[config.mk]
export PLATFORM = ihp-sg13g2
export DESIGN_NAME = x_stretch
export DESIGN_NICKNAME = d
export VERILOG_FILES = /design/src/rtl/x_stretch_pkg.sv /design/src/rtl/x_sat_counter.sv /design/src/rtl/x_stretch.sv
export SDC_FILE = /design/constraint.sdc
export NUM_CORES = 1
export LEC_CHECK = 0
export CAP_MARGIN = 25
export CORE_UTILIZATION = 45
export CTS_CLUSTER_SIZE = 7
export DETAILED_ROUTE_END_ITERATION = 8
export DONT_BUFFER_PORTS = 1
export HOLD_SLACK_MARGIN = 0.06
export PLACE_DENSITY = 0.71
export SLEW_MARGIN = 20
export SYNTH_ARGS = -nofsm -noshare
export SYNTH_HDL_FRONTEND = slang
export SYNTH_SLANG_ARGS = --single-unit
[constraint.sdc]
create_clock -name clock -period 1.3 [get_ports clock]
set_clock_uncertainty 0.1 [all_clocks]
set_input_delay 0.26 -clock clock [delete_from_list [all_inputs] [get_ports clock]]
set_output_delay 0.26 -clock clock [all_outputs]
set_load 0.01 [all_outputs]
[src/rtl/x_stretch_pkg.sv]
// Shared types and default sizes for the x_stretch pulse stretcher.
package x_stretch_pkg;

    localparam int unsigned MXW_DEF   = 4;
    localparam int unsigned MXH_DEF   = 4;
    localparam int unsigned MXCNT_DEF = 12;

    typedef enum logic [1:0] {
        IDLE    = 2'd0,
        STRETCH = 2'd1,
        HOLDOFF = 2'd2
    } stretch_state_t;

endpackage

[src/rtl/x_sat_counter.sv]
// Saturating event counter; a synchronous clear beats a same-cycle increment.
module x_sat_counter
    import x_stretch_pkg::*;
#(
    parameter int unsigned MXCNT = MXCNT_DEF
) (
    input  logic             clock,
    input  logic             reset_n,
    input  logic             inc,
    input  logic             clr,
    output logic [MXCNT-1:0] cnt
);

    logic [MXCNT-1:0] cnt_q;
    logic [MXCNT-1:0] cnt_d;

    always_comb begin
        cnt_d = cnt_q;
        if (clr) begin
            cnt_d = '0;
        end else if (inc && (cnt_q != '1)) begin
            cnt_d = cnt_q + MXCNT'(1);
        end
    end

    always_ff @(posedge clock or negedge reset_n) begin
        if (!reset_n) begin
            cnt_q <= '0;
        end else begin
            cnt_q <= cnt_d;
        end
    end

    assign cnt = cnt_q;

endmodule

[src/rtl/x_stretch.sv]
// Pulse stretcher with holdoff and accept/reject accounting.
// Define X_STRETCH_RETRIG_EN to let edges during STRETCH extend the pulse.
module x_stretch
    import x_stretch_pkg::*;
#(
    parameter int unsigned MXW   = MXW_DEF,
    parameter int unsigned MXH   = MXH_DEF,
    parameter int unsigned MXCNT = MXCNT_DEF
) (
    input  logic             clock,
    input  logic             reset_n,
    input  logic             d,
    input  logic [MXW-1:0]   width,
    input  logic [MXH-1:0]   holdoff,
    input  logic             cnt_clr,
    output logic             q,
    output logic             busy,
    output logic [MXCNT-1:0] n_accept,
    output logic [MXCNT-1:0] n_reject
);

`ifdef X_STRETCH_RETRIG_EN
    localparam logic RETRIG_EN = 1'b1;
`else
    localparam logic RETRIG_EN = 1'b0;
`endif

    stretch_state_t state_q, state_d;
    logic           d_prev_q, d_prev_d;
    logic           arm_q, arm_d;
    logic           edge_q, edge_d;
    logic [MXW-1:0] wcnt_q, wcnt_d;
    logic [MXH-1:0] hcnt_q, hcnt_d;
    logic           q_q, q_d;
    logic           busy_q, busy_d;
    logic           accept_c;
    logic           reject_c;
    logic [MXW-1:0] wload_c;

    assign wload_c = (width == '0) ? MXW'(1) : width;

    // First sample after reset only primes d_prev, so a level already high is not an edge.
    always_comb begin
        d_prev_d = d;
        arm_d    = 1'b1;
        edge_d   = d & ~d_prev_q & arm_q;
    end

    always_ff @(posedge clock or negedge reset_n) begin
        if (!reset_n) begin
            state_q  <= IDLE;
            d_prev_q <= 1'b0;
            arm_q    <= 1'b0;
            edge_q   <= 1'b0;
        end else begin
            state_q  <= state_d;
            d_prev_q <= d_prev_d;
            arm_q    <= arm_d;
            edge_q   <= edge_d;
        end
    end

    // The exit cycle of STRETCH (no holdoff) or HOLDOFF can take a new edge directly.
    always_comb begin
        state_d  = state_q;
        accept_c = 1'b0;
        reject_c = 1'b0;
        case (state_q)
            IDLE: begin
                if (edge_q) begin
                    state_d  = STRETCH;
                    accept_c = 1'b1;
                end
            end
            STRETCH: begin
                if (edge_q && (RETRIG_EN || ((wcnt_q == MXW'(1)) && (holdoff == '0)))) begin
                    accept_c = 1'b1;
                end else begin
                    reject_c = edge_q;
                    if (wcnt_q == MXW'(1)) begin
                        state_d = (holdoff != '0) ? HOLDOFF : IDLE;
                    end
                end
            end
            HOLDOFF: begin
                if (hcnt_q == MXH'(1)) begin
                    if (edge_q) begin
                        state_d  = STRETCH;
                        accept_c = 1'b1;
                    end else begin
                        state_d = IDLE;
                    end
                end else begin
                    reject_c = edge_q;
                end
            end
            default: state_d = IDLE;
        endcase
    end

    always_comb begin
        wcnt_d = wcnt_q;
        hcnt_d = hcnt_q;
        if (accept_c) begin
            wcnt_d = wload_c;
        end else if (state_q == STRETCH) begin
            wcnt_d = wcnt_q - MXW'(1);
        end
        if ((state_q == STRETCH) && (state_d == HOLDOFF)) begin
            hcnt_d = holdoff;
        end else if (state_q == HOLDOFF) begin
            hcnt_d = hcnt_q - MXH'(1);
        end
        q_d    = (state_d == STRETCH);
        busy_d = (state_d != IDLE);
    end

    always_ff @(posedge clock or negedge reset_n) begin
        if (!reset_n) begin
            wcnt_q <= '0;
            hcnt_q <= '0;
            q_q    <= 1'b0;
            busy_q <= 1'b0;
        end else begin
            wcnt_q <= wcnt_d;
            hcnt_q <= hcnt_d;
            q_q    <= q_d;
            busy_q <= busy_d;
        end
    end

    assign q    = q_q;
    assign busy = busy_q;

    x_sat_counter #(.MXCNT(MXCNT)) u_acc_cnt (
        .clock   (clock),
        .reset_n (reset_n),
        .inc     (accept_c),
        .clr     (cnt_clr),
        .cnt     (n_accept)
    );

    x_sat_counter #(.MXCNT(MXCNT)) u_rej_cnt (
        .clock   (clock),
        .reset_n (reset_n),
        .inc     (reject_c),
        .clr     (cnt_clr),
        .cnt     (n_reject)
    );

endmodule

# == Yosys cells after proc, flatten, opt, wreduce, memory -nomap -nowiden ==
# Index checks and enable logic that the tools add are counted.
# op_classes
n_lt_le_gt_ge,0
shift,0
eq_ne,8
div_mod_pow,0
n_reduce_logical,14
bitwise,3
muxes,23
add_sub_neg,4
n_mul,0
# op_table
op,n
$mux 12,4
$add 12x1->12 const B,2
$ne 12x12->1 const B,2
$mux 4,5
$mux 2,5
$reduce_bool 2->1,5
$eq 4x1->1 const B,2
$logic_not 4->1,2
$sub 4x1->4 const B,2
$mux 1,6
$pmux 2 s3,1
$logic_and 1x1->1,5
$eq 2x1->1 const B,2
$eq 2x2->1 const B,2
$reduce_bool 4->1,1
$pmux 1 s3,1
$and 1x1->1,2
$logic_not 2->1,1
$pmux 1 s2,1
$not 1->1,1
# totals
reg_bits,39
out_inout_bits,26
latchBits,0
ram_bits,0
wordCells,62
mem_count,0
mem_bits_ro,0

# == Longest topological paths before layout ==
# Gate-level depths: netlist of run 1.
# logic_depth
word_depth,8
ltp_mapped,8
ltp_nobuf,5

# == By module ==
# From an unflattened synthesis of run 1, not the netlist that was laid out.
# unflattened
cells_unflattened,231
area_unflattened_um2,3699.4
# modules_own_cells
module,n_inst,cells_each,area_per_inst_um2
x_sat_counter,2,69,1143.1
x_stretch,1,93,1413.2

# == Worst setup path before layout of run 1 ==
# Ideal clock, no wire load.
# synth_timing
path_kind,in2reg
startpoint,input port holdoff[2]
endpoint,"register u_rej_cnt.cnt_q[10], in the netlist u_rej_cnt.cnt[10]"
path_buffers,2
required_ns,1.078
setup_time_ns,0.122
path_stages,7
setup_slack_ns,-0.051
t_arrival_ns,1.130
path_cell_list,or4_1 buf_2 or4_1 a21o_1 buf_2 nand3_1 mux2_1
# synth_between
elab_chain_len,7
# synth_rtl
element,line_no,text
start: declaration,x_stretch.sv:14,"input logic [MXH-1:0] holdoff,"
$logic_not 4->1,x_stretch.sv:76,if (edge_q && (RETRIG_EN || ((wcnt_q == MXW'(1)) && (holdoff == '0)))) begin
$logic_and 1x1->1 (2 in a row),x_stretch.sv:76,
$mux 1,x_stretch.sv:76,
$pmux 1 s2,x_stretch.sv:68,case (state_q)
$logic_and 1x1->1,x_sat_counter.sv:21,end else if (inc && (cnt_q != '1)) begin
$reduce_bool 2->1 (no line),-,
end signal: assignment,x_sat_counter.sv:30,cnt_q <= cnt_d;
end: declaration,x_sat_counter.sv:14,logic [MXCNT-1:0] cnt_q;
# No other way between the ends.
# A chain may end at the register's enable or synchronous reset.

==> results of run 1 <==
## worst max-delay path, delay by kind of cell (launching register included)
| family | cells | cell delay, ns |
|---|---|---|
| flip-flops | 1 | 0.22 |
| buffers and inverters | 3 | 0.29 |
| AND/OR/NAND/NOR | 3 | 0.39 |
| AO/OA/AOI/OAI | 2 | 0.16 |
## sequential cells by signal, indices dropped and copies added, names as in the netlist, 4 cells and up
| register | cells |
|---|---|
| hcnt_q | 4 |
| u_rej_cnt.cnt | 12 |
| u_acc_cnt.cnt | 12 |
| wcnt_q | 4 |
## synthesized netlist by cell type, types with 4 or more instances
cell type,number
sg13g2_a21oi_1,22
sg13g2_a221oi_1,4
sg13g2_and4_1,5
sg13g2_buf_1,6
sg13g2_dfrbpq_1,38
sg13g2_inv_1,12
sg13g2_mux2_1,6
sg13g2_nand2_1,14
sg13g2_nand2b_1,4
sg13g2_nand3_1,15
sg13g2_nand3b_1,7
sg13g2_nand4_1,6
sg13g2_nor2_1,18
sg13g2_nor2b_1,7
sg13g2_nor3_1,14
sg13g2_o21ai_1,19
sg13g2_or2_1,6
sg13g2_or3_1,11
sg13g2_or4_1,4
## area by class of cell
type	count	area, sq um	area share
clock buffer	9	130.6	0.02848
clock inverter	2	10.89	0.002373
inverter	12	65.32	0.01424
multi-input combinational	179	1860	0.4055
sequential	38	1872	0.4082
tie	1	7.258	0.001582
timing repair buffer	60	640.5	0.1396
## where the power goes
group / switching (W) / internal (W) / total [W]
clock: 0.000263 / 0.000258 / 0.000521
sequential: 0.0000933 / 0.00178 / 0.00188
combinational: 0.000292 / 0.000281 / 0.000573
## path summary, 6_finish.rpt
check / start / endpoint / slack [ns]
max: q / u_acc_cnt.cnt[1] / 0.02
min reg2reg: arm_q / edge_q / 0.17
max in group asynchronous: reset_n / arm_q / 0.50
max reg2reg: q / u_acc_cnt.cnt[1] / 0.02
min in group asynchronous: reset_n / u_rej_cnt.cnt[9] / 0.14
min: cnt_clr / u_acc_cnt.cnt[9] / -0.02
## per-stage QoR
step                      instance area, sq um  hold slack (ns)  std cells
final                                     4587         -0.01542        301
after global routing                      4587         -0.02777        301
after CTS                                 4355         -0.01544        287
after detailed placement                  4117           0.1624        269
after global placement                    4117           0.1599        269
after floorplan                           3912           0.1565        242
## kinds of logic after synthesis
group | after synthesis | share of synthesized area
AND/OR/NAND/NOR | 120 | 0.3062
multiplexers | 6 | 0.02796
other | 1 | 0.001864
AO/OA/AOI/OAI | 52 | 0.1323
flip-flops | 38 | 0.4781
buffers and inverters | 24 | 0.04986
XOR/XNOR | 1 | 0.003728
## layer usage
metal / vias to the layer above / routed length, microns / GRT usage
Metal1: 1022 / - / -
Metal4: 0 / 202 / 0
Metal2: 868 / 4061 / 0.1545
Metal5: - / 0 / 0
Metal3: 49 / 2954 / 0.08978
## timing repair
| action | in CTS | in global routing |
|---|---|---|
| endpoints found under the hold margin | 47 | 50 |
| setup endpoints to repair | 1 | 23 |
| setup buffers | 3 | 12 |
| hold buffers | 4 | 2 |
| resized for setup | 3 | 14 |
| pin swaps | 2 | 7 |
==> impl_metrics.csv, run 1 <==
group,metric,value,unit
critical_path,timing.critical_path.required,1.30,ns
status,violations,"negative hold slack, max-fanout violations",
detailed_routing,drt_iter0_drc,85,
synthesis,seq_area_frac_synth,0.4781,
finish,layout_commonest_cell,"sg13g2_buf_1",
synthesis,synth_seq_cells,38,
floorplan,die_width,128.0,microns
global_routing,grt_pass1_vias,1803,
placed_design,io_buffer_count,0,
synthesis,avgSynthCellArea,16.09,sq um
critical_path,cp.arrival,1.28,ns
synthesis,netlist_area,0.003894,sq mm
timing,finalSetupTns,0,ns
cts,clk_latency,0.22,ns
timing,final_max_slew_viol_count,0,
synthesis,yosys.cell_types.count,32,
global_routing,wire_length_of_the_first_global_routing_pass,10910,microns
finish,layout.core_utilization,0.5458,
power,static-leakage-power,256.3,nW
cts,ctsLongestPathBuffers,2,
placed_design,dp_hpwl,5001,microns
finish,area_growth_syn_to_layout,17.80,%
timing,report.final.setup_viol,0,
critical_path,cpPeakStageDelay,0.22,ns
placed_design,post-place-ws,-0.04702,ns
status,status,"finished, violations left",
floorplan,nWellTaps,0,
floorplan,io_pins,38,
detailed_routing,drt_wl_total,7218,microns
floorplan,die_ar,0.01639,sq mm
cts,clk_pin_slew_worst_paths,0.04,ns
timing,timing.max_slew.rel_slack,0.9024,
finish,layout.cells.most_common_list,"sg13g2_buf_1 (44), sg13g2_dfrbpq_1 (32), sg13g2_a21oi_1 (21)",
detailed_routing,vias_per_cell,6.442,
finish,final_net_count,313,
synthesis,synthesis.instances,242,
critical_path,cp-end-kind,"flip-flop",
worst_hold_path,min_delay_path_depth,1,
critical_path,critical_path_peak_fanout,8,
power,power-per-cell-area,647.9,mW/mm^2
timing,max_clock_freq,0.7789,GHz
critical_path,crit_path_top_delay_cell,"sg13g2_dfrbpq_2",
global_routing,pin_count_of_the_biggest_net_entering_global_routing,39,
power,vdd.ir_drop.worst,6.038,mV
synthesis,yosys.area.top_type_share,0.4781,
timing,worst_pin_slew,0.2448,ns
synthesis,postSynthNetCount,254,
floorplan,floorplan.initialDensity,0.4633,
global_routing,gr-usage-all-layers,0.05917,
detailed_routing,drtPass1Iterations,4,
synthesis,synthDominantAreaCellType,"sg13g2_dfrbpq_1",
floorplan,core_box_area,0.008404,sq mm
floorplan,die_h,128.0,microns
critical_path,path_common_cell,"sg13g2_buf_4",
timing,drv_fanout,1,
timing,hold_violations,17,
global_routing,number_of_antenna_violations_at_the_first_check_in_global_routing,0,
synthesis,ys.flop_type,"sg13g2_dfrbpq_1",
cts,clk_root_buffer_cell,"sg13g2_buf_4",
detailed_routing,detail_route.wl_per_cell,23.98,microns
critical_path,critical_path.startpoint_type,"flip-flop",
timing,timing.final.crit_period,1.284,ns
cts,cts_buf_count,9,
flow_run,max-cap-violations,0,
synthesis,yosys_warnings,1,
detailed_routing,drt.antenna.violating_nets,0,
power,p_total,0.002972,W
detailed_routing,num_vias,1939,
synthesis,synth_top_cells_by_area,"sg13g2_dfrbpq_1 (48%), sg13g2_a21oi_1 (5.1%), sg13g2_o21ai_1 (4.4%), sg13g2_or3_1 (3.6%), sg13g2_nand3_1 (3.5%)",
timing,final_worst_path_period_share,0.9876,
timing,worst_slack,0.01613,ns
worst_hold_path,hp-class,"in2reg",
cts,tritoncts,"built",
finish,post_route_cells_drive_above_1_share,0.1262,
critical_path,reg2reg_depth,8,
placed_design,gpl.final_weighted_congestion,0.4821,
floorplan,placement_rows,24,
cts,ctsHtreeMaxLevel,3,
finish,fillCellCount,499,
detailed_routing,post-route-drc-count,0,
critical_path,critical_path_class,"reg2reg",
timing,rsz0062_at_grt,"true",
critical_path,crit_path_cell_trace,"nand2b_1 -> nor4_2 -> a22oi_1 -> buf_4 -> buf_4 -> buf_1 -> or3_1 -> a21oi_1",
cts,numClockSinks,38,
finish,num_antenna_cells,0,
global_routing,grt.overflow.total,0,
timing,finalHoldWorstSlack,-0.01542,ns
Power figures use the tool's default switching activity.
==> run 2, diff against run 1 <==
Settings changed: SYNTH_HIERARCHICAL set to 1.
==> run 2 against run 1 <==
  * The run ends with negative hold slack, negative setup slack unresolved
  * Critical path depth is 1 higher
  * Cell count increased by 7.0%
  * Sequential power decreased by 3%
  * Sequential cell count is the same
  * Via count decreased by 0.36%
  * Register-to-register slack worse by 0.16 ns
  * Worst hold slack improved by 0.0061 ns
  * Critical path type unchanged
==> impl_metrics.csv, run 2 <==
group,metric,value,unit
timing,report.final.setup_viol,24,
cts,ctsHtreeMaxLevel,3,
cts,clk_pin_slew_worst_paths,0.05,ns
synthesis,ys.flop_type,"sg13g2_dfrbpq_1",
floorplan,die_width,125.7,microns
synthesis,seq_area_frac_synth,0.5032,
cts,clk_latency,0.22,ns
synthesis,postSynthNetCount,243,
detailed_routing,drt.antenna.violating_nets,0,
global_routing,wire_length_of_the_first_global_routing_pass,11180,microns
floorplan,core_box_area,0.007845,sq mm
detailed_routing,detail_route.wl_per_cell,23.07,microns
detailed_routing,num_vias,1932,
synthesis,ys_top_cells_by_count,"sg13g2_dfrbpq_1 (38), sg13g2_nor2_1 (32), sg13g2_inv_1 (18), sg13g2_nand2_1 (15), sg13g2_a21oi_1 (13)",
placed_design,post-place-ws,-0.1870,ns
synthesis,post_synth_mux_area_share,0.02452,
worst_hold_path,hp-class,"in2reg",
finish,layout.cells.most_common_list,"sg13g2_buf_1 (63), sg13g2_dfrbpq_1 (37), sg13g2_nor2_1 (30)",
critical_path,cp.arrival,1.43,ns
finish,area_growth_syn_to_layout,27.91,%
synthesis,synth-compound-area-share,0.09559,
critical_path,crit_path_top_delay_cell,"sg13g2_dfrbpq_1",
global_routing,number_of_antenna_violations_at_the_first_check_in_global_routing,0,
status,violations,"negative hold slack, negative setup slack",
cts,numClockSinks,38,
detailed_routing,post-route-drc-count,0,
synthesis,synthesis.instances,231,
timing,timing.final.crit_period,1.442,ns
timing,final_max_slew_viol_count,0,
floorplan,die_h,125.7,microns
floorplan,die_ar,0.01579,sq mm
critical_path,cp-end-kind,"flip-flop",
synthesis,synthDominantAreaCellType,"sg13g2_dfrbpq_1",
critical_path,crit_buf_inv,2,
synthesis,avgSynthCellArea,16.02,sq um
synthesis,synth_seq_cells,38,
critical_path,critical_path_peak_fanout,4,
timing,finalHoldWorstSlack,-0.009339,ns
critical_path,timing.critical_path.required,1.29,ns
floorplan,floorplan.initialDensity,0.4716,
detailed_routing,drt_iter0_drc,107,
cts,clk_root_buffer_cell,"sg13g2_buf_4",
critical_path,cpPeakStageDelay,0.18,ns
finish,layout_commonest_cell,"sg13g2_buf_1",
critical_path,critical_path_depth,9,
timing,hold_violations,14,
timing,drv_fanout,0,
cts,tritoncts,"built",
floorplan,io_pins,38,
critical_path,crit_path_cell_trace,"or2_1 -> o21ai_1 -> a22oi_1 -> inv_4 -> nand4_1 -> buf_4 -> nor4_2 -> nor2_1 -> nor3_1",
cts,cts_buf_count,9,
finish,final_net_count,329,
global_routing,grt_pass1_vias,1755,
placed_design,io_buffer_count,0,
floorplan,placement_rows,23,
timing,finalSetupTns,-1.990,ns
synthesis,netlist_area,0.003700,sq mm
detailed_routing,drtPass1Iterations,4,
floorplan,nWellTaps,0,
power,power-per-cell-area,626.7,mW/mm^2
critical_path,rr_startpoint,"hcnt_q[2]",
worst_hold_path,min_delay_path_depth,1,
timing,worst_pin_slew,0.3254,ns
finish,num_antenna_cells,0,
timing,timing.max_slew.rel_slack,0.8702,
synthesis,xor_xnor_share_of_the_synthesized_area,0.02354,
cts,ctsLongestPathBuffers,2,
power,vdd.ir_drop.worst,4.335,mV
critical_path,critical_path_class,"reg2reg",
timing,max_clock_freq,0.6937,GHz
worst_hold_path,holdPathEnd,"u_acc_cnt/cnt[9]",
global_routing,pin_count_of_the_biggest_net_entering_global_routing,31,
power,p_total,0.002966,W
synthesis,synth_comb_area_leader,"simple AND/OR/NAND/NOR gates",
placed_design,gpl.final_weighted_congestion,0.4875,
synthesis,yosys.cell_count.top_type,"sg13g2_dfrbpq_1",
timing,worst_slack,-0.1416,ns
synthesis,yosys_warnings,5,
critical_path,critical_path.top_delay_family,"simple AND/OR/NAND/NOR gates",
critical_path,critical_path.startpoint_type,"flip-flop",
synthesis,synth_simple_gate_area_share,0.3149,
synthesis,yosys.area.top_type_share,0.5032,
global_routing,gr-usage-all-layers,0.06287,
critical_path,timing.reg2reg.setup_slack,-0.14,ns
timing,rsz0062_at_grt,"true",
detailed_routing,drt_wl_total,7429,microns
worst_hold_path,hp-start,"cnt_clr",
global_routing,grt.overflow.total,0,
detailed_routing,vias_per_cell,6.000,
critical_path,reg2reg_depth,9,
critical_path,reg2reg_to,"u_acc_cnt/cnt[10]",
synthesis,yosys.cell_types.count,30,
finish,post_route_cells_drive_above_1_share,0.1646,
flow_run,max-cap-violations,0,
power,static-leakage-power,219.7,nW
timing,final_worst_path_period_share,1.109,
placed_design,dp_hpwl,4740,microns
synthesis,synth_top_cells_by_area,"sg13g2_dfrbpq_1 (50%), sg13g2_nor2_1 (6.3%), sg13g2_nand4_1 (3.5%), sg13g2_a21oi_1 (3.2%), sg13g2_nand2_1 (2.9%)",
status,status,"finished, violations left",
==> run 2: cell count changes after synthesis, sizes merged, moves of 5 or more <==
cell	change
nand4	+6
nand3	-10
nand3b	-6
nor2	+14
or3	-11
xnor2	+5
inv	+6
nor4	+6
and2	+8
a21oi	-10
buf	-8
o21ai	-8
==> run 2: worst max-delay path by stage <==
stage / startpoint / endpoint / slack [ns]
after floorplan: holdoff[3] / u_acc_cnt/cnt[5] / -0.20
after global placement: holdoff[3] / u_acc_cnt/cnt[5] / -0.17
after detailed placement: holdoff[3] / u_acc_cnt/cnt[10] / -0.19
after CTS: hcnt_q[2] / u_acc_cnt/cnt[10] / -0.15
after global routing: hcnt_q[2] / u_rej_cnt/cnt[5] / -0.27
final: hcnt_q[2] / u_acc_cnt/cnt[10] / -0.14
==> run 2: cell type report <==
class,count,area (sq um)
Clock buffer,14,166.9
Clock inverter,2,10.89
Multi-Input combinational cell,170,1825
Inverter,18,105.2
Timing Repair Buffer,79,753.0
Fill cell,417,3114
Sequential cell,38,1863
Tie cell,1,7.258
==> run 2: worst reg2reg max path: cells and delay by family (launching register included) <==
kind / cells / stage delay [ns]
buf+inv: 2 / 0.16
compound gates: 2 / 0.34
flops: 1 / 0.18
simple gates: 5 / 0.53
==> run 2: timing repair <==
item	CTS	global route
setup buffers	15	14
endpoints found under the setup margin	25	28
pin swaps	13	13
hold buffers	5	3
endpoints found under the hold margin	52	21
resized for setup	5	24
==> run 2: report_power, final <==
| group | internal [W] | switching, W |
|---|---|---|
| combinational | 0.000282 | 0.000280 |
| clock | 0.000301 | 0.000272 |
| sequential | 0.00178 | 0.0000490 |
| total | 0.00236 | 0.000601 |
==> run 2: logic make-up (layout without fill, tap and decap cells) <==
group	after synthesis	count (layout)
and+or+nand+nor	124	124
DFF	38	38
AOI/OAI and AO/OA	35	35
buffers and inverters	22	113
xor gates and xnor gates	6	6
muxes	5	5
other	1	1
==> run 2: per-stage QoR <==
step           hold slack, ns  area, sq um    util  instances
4_1_cts              -0.01253         4434  0.5652        302
2_1_floorplan          0.1565         3769       -        231
6_report            -0.009339         4732  0.6031        322
3_5_place_dp           0.1627         4050  0.5162        269
5_1_grt              -0.02056         4732  0.6031        322
3_3_place_gp           0.1598         4050  0.5162        269
==> run 2: metal layers <==
metal,global-route usage,wire length [microns],up-vias
Metal1,-,-,1017
Metal2,0.1699,4269,865
Metal3,0.09142,2968,50
Metal4,0,191,0
Metal5,0,0,-
==> run 3, diff against run 2 <==
Settings changed: PLACE_DENSITY 0.71 to unset, PLACE_DENSITY_LB_ADDON set to 0.25.
==> run 3 against run 2 <==
  * The flow finishes with violations (negative hold slack, max-fanout violations, negative setup slack)
  * Cell count down 3.1%
  * Non-clock buffer count decreased by 10
  * Wire length decreased by 6.4%
  * Count of clock-buffer cells in the layout unchanged
  * Die area is the same
  * Via count fell by 5.6%
  * Sequential power hardly changed
  * Critical path type unchanged
==> impl_metrics.csv, run 3 (same netlist as run 2, synthesis figures left out) <==
group,metric,value,unit
timing,final_max_slew_viol_count,0,
finish,final_net_count,319,
critical_path,rr_startpoint,"state_q[1]",
timing,report.final.setup_viol,23,
placed_design,gpl.final_weighted_congestion,0.4795,
power,static-leakage-power,222.7,nW
placed_design,dp_hpwl,4810,microns
critical_path,crit_path_cell_trace,"nand2b_2 -> nor3_2 -> a22oi_1 -> inv_4 -> and4_2 -> nand2_2 -> nor3_2 -> mux2_1",
detailed_routing,drtPass1Iterations,4,
critical_path,cp-end-kind,"flip-flop",
critical_path,reg2reg_depth,8,
critical_path,crit_buf_inv,1,
cts,cts_buf_count,9,
detailed_routing,num_vias,1823,
timing,timing.final.crit_period,1.443,ns
power,vdd.ir_drop.worst,5.078,mV
cts,ctsLongestPathBuffers,2,
floorplan,nWellTaps,0,
worst_hold_path,hp-class,"in2reg",
critical_path,endpoint,"u_acc_cnt/cnt[5]",
floorplan,core_box_area,0.007845,sq mm
placed_design,dpl.cell_count,274,
detailed_routing,drt.antenna.violating_nets,0,
cts,clk_root_buffer_cell,"sg13g2_buf_4",
finish,layoutNonFillerInstCount,312,
finish,layout.cells.most_common_list,"sg13g2_buf_1 (53), sg13g2_dfrbpq_1 (36), sg13g2_nor2_1 (30)",
finish,layout_commonest_cell,"sg13g2_buf_1",
global_routing,wire_length_of_the_first_global_routing_pass,11120,microns
detailed_routing,vias_per_cell,5.843,
cts,tritoncts,"built",
critical_path,cpPeakStageDelay,0.20,ns
floorplan,die_ar,0.01579,sq mm
detailed_routing,detail_route.wl_per_cell,22.28,microns
critical_path,critical_path_class,"reg2reg",
timing,drv_fanout,1,
critical_path,timing.critical_path.required,1.31,ns
detailed_routing,drt_iter0_drc,70,
critical_path,crit_path_top_delay_cell,"sg13g2_dfrbpq_2",
timing,worst_slack,-0.1430,ns
global_routing,pin_count_of_the_biggest_net_entering_global_routing,39,
timing,timing.max_slew.rel_slack,0.8821,
power,power-per-cell-area,634.9,mW/mm^2
global_routing,number_of_antenna_violations_at_the_first_check_in_global_routing,0,
timing,final_worst_path_period_share,1.110,
critical_path,critical_path_peak_fanout,3,
critical_path,reg2reg_to,"u_acc_cnt/cnt[5]",
critical_path,timing.reg2reg.setup_slack,-0.14,ns
status,status,"finished, violations left",
critical_path,setup.worst_path.start,"state_q[1]",
floorplan,die_h,125.7,microns
cts,clk_pin_slew_worst_paths,0.04,ns
flow_run,max-cap-violations,0,
worst_hold_path,hp-start,"cnt_clr",
timing,worst_pin_slew,0.2955,ns
finish,footprint_of_the_multi_input_gates,0.001816,sq mm
placed_design,io_buffer_count,0,
finish,num_antenna_cells,0,
detailed_routing,drt_wl_total,6951,microns
timing,finalHoldWorstSlack,-0.01748,ns
timing,max_clock_freq,0.6930,GHz
cts,numClockSinks,38,
global_routing,grt_pass1_vias,1820,
cts,clk_latency,0.23,ns
critical_path,cp.arrival,1.45,ns
global_routing,grt.overflow.total,0,
floorplan,io_pins,38,
floorplan,die_width,125.7,microns
floorplan,floorplan.initialDensity,0.4716,
timing,hold_violations,18,
detailed_routing,post-route-drc-count,0,
cts,ctsHtreeMaxLevel,3,
finish,layout.core_utilization,0.5941,
critical_path,critical_path.startpoint_type,"flip-flop",
critical_path,critical_path.top_delay_family,"simple AND/OR/NAND/NOR gates",
finish,seqCellArea,0.001865,sq mm
finish,area_growth_syn_to_layout,25.99,%
finish,fillCellCount,425,
critical_path,critical_path_depth,8,
global_routing,gr-usage-all-layers,0.06345,
timing,rsz0062_at_grt,"true",
critical_path,path_common_cell,"sg13g2_nor3_2",
floorplan,placement_rows,23,
status,violations,"negative hold slack, max-fanout violations, negative setup slack",
finish,post_route_cells_drive_above_1_share,0.1667,
run 3: area by class of cell:
cell class	instances	area share
tie cells	1	0.001557
inverters	18	0.02258
clock inverters	2	0.002336
repair buffers	69	0.1479
clock buffers	14	0.03581
flip-flops and latches	38	0.4002
multi-input cells	170	0.3896
run 3: worst reg2reg max path, stage by stage, from the launching register on:
cell	delay [ns]
sg13g2_dfrbpq_2	0.20
sg13g2_nand2b_2	0.14
sg13g2_nor3_2	0.14
sg13g2_a22oi_1	0.14
sg13g2_inv_4	0.06
sg13g2_and4_2	0.20
sg13g2_nand2_2	0.07
sg13g2_nor3_2	0.11
sg13g2_mux2_1	0.18
run 3: routing by layer:
| layer | global-route usage | up-vias | wire, microns |
|---|---|---|---|
| Metal5 | 0 | - | 0 |
| Metal4 | 0 | 0 | 100 |
| Metal3 | 0.09596 | 26 | 2727 |
| Metal2 | 0.1666 | 798 | 4122 |
| Metal1 | - | 999 | - |
run 3: where the power goes:
part / switching, W / internal (W)
registers: 0.0000477 / 0.00178
logic: 0.000278 / 0.000277
clock network: 0.000274 / 0.000301
run 3: how the worst min path moves through the flow:
stage                       end  slack [ns]  cells past startpoint
4_1_cts        u_rej_cnt/cnt[8]       -0.02                      1
3_5_place_dp             edge_q        0.16                      1
5_1_grt        u_rej_cnt/cnt[3]       -0.03                      1
3_3_place_gp             edge_q        0.16                      1
2_1_floorplan            edge_q        0.16                      1
6_report       u_rej_cnt/cnt[8]       -0.02                      1
run 3: through the flow:
step	TNS, ns	hold WS (ns)	cell area (sq um)	setup WS (ns)	total power, W
4_1_cts	-1.619	-0.02234	4469	-0.1491	0.002935
5_1_grt	-4.871	-0.03472	4661	-0.2669	0.003108
3_3_place_gp	-2.055	0.1609	4086	-0.1542	0.002317
6_report	-1.759	-0.01748	4661	-0.1430	0.002959
3_5_place_dp	-2.070	0.1628	4086	-0.1756	0.002333
2_1_floorplan	-1.346	0.1565	3769	-0.1983	0.002171
run 3: repair_timing:
item / CTS / global route
pin swaps: 14 / 8
hold buffers: 5 / 3
resized for setup: 5 / 20
hold endpoints to repair: 63 / 58
setup endpoints to repair: 24 / 29
cloned: 0 / 0
setup buffers: 14 / 4
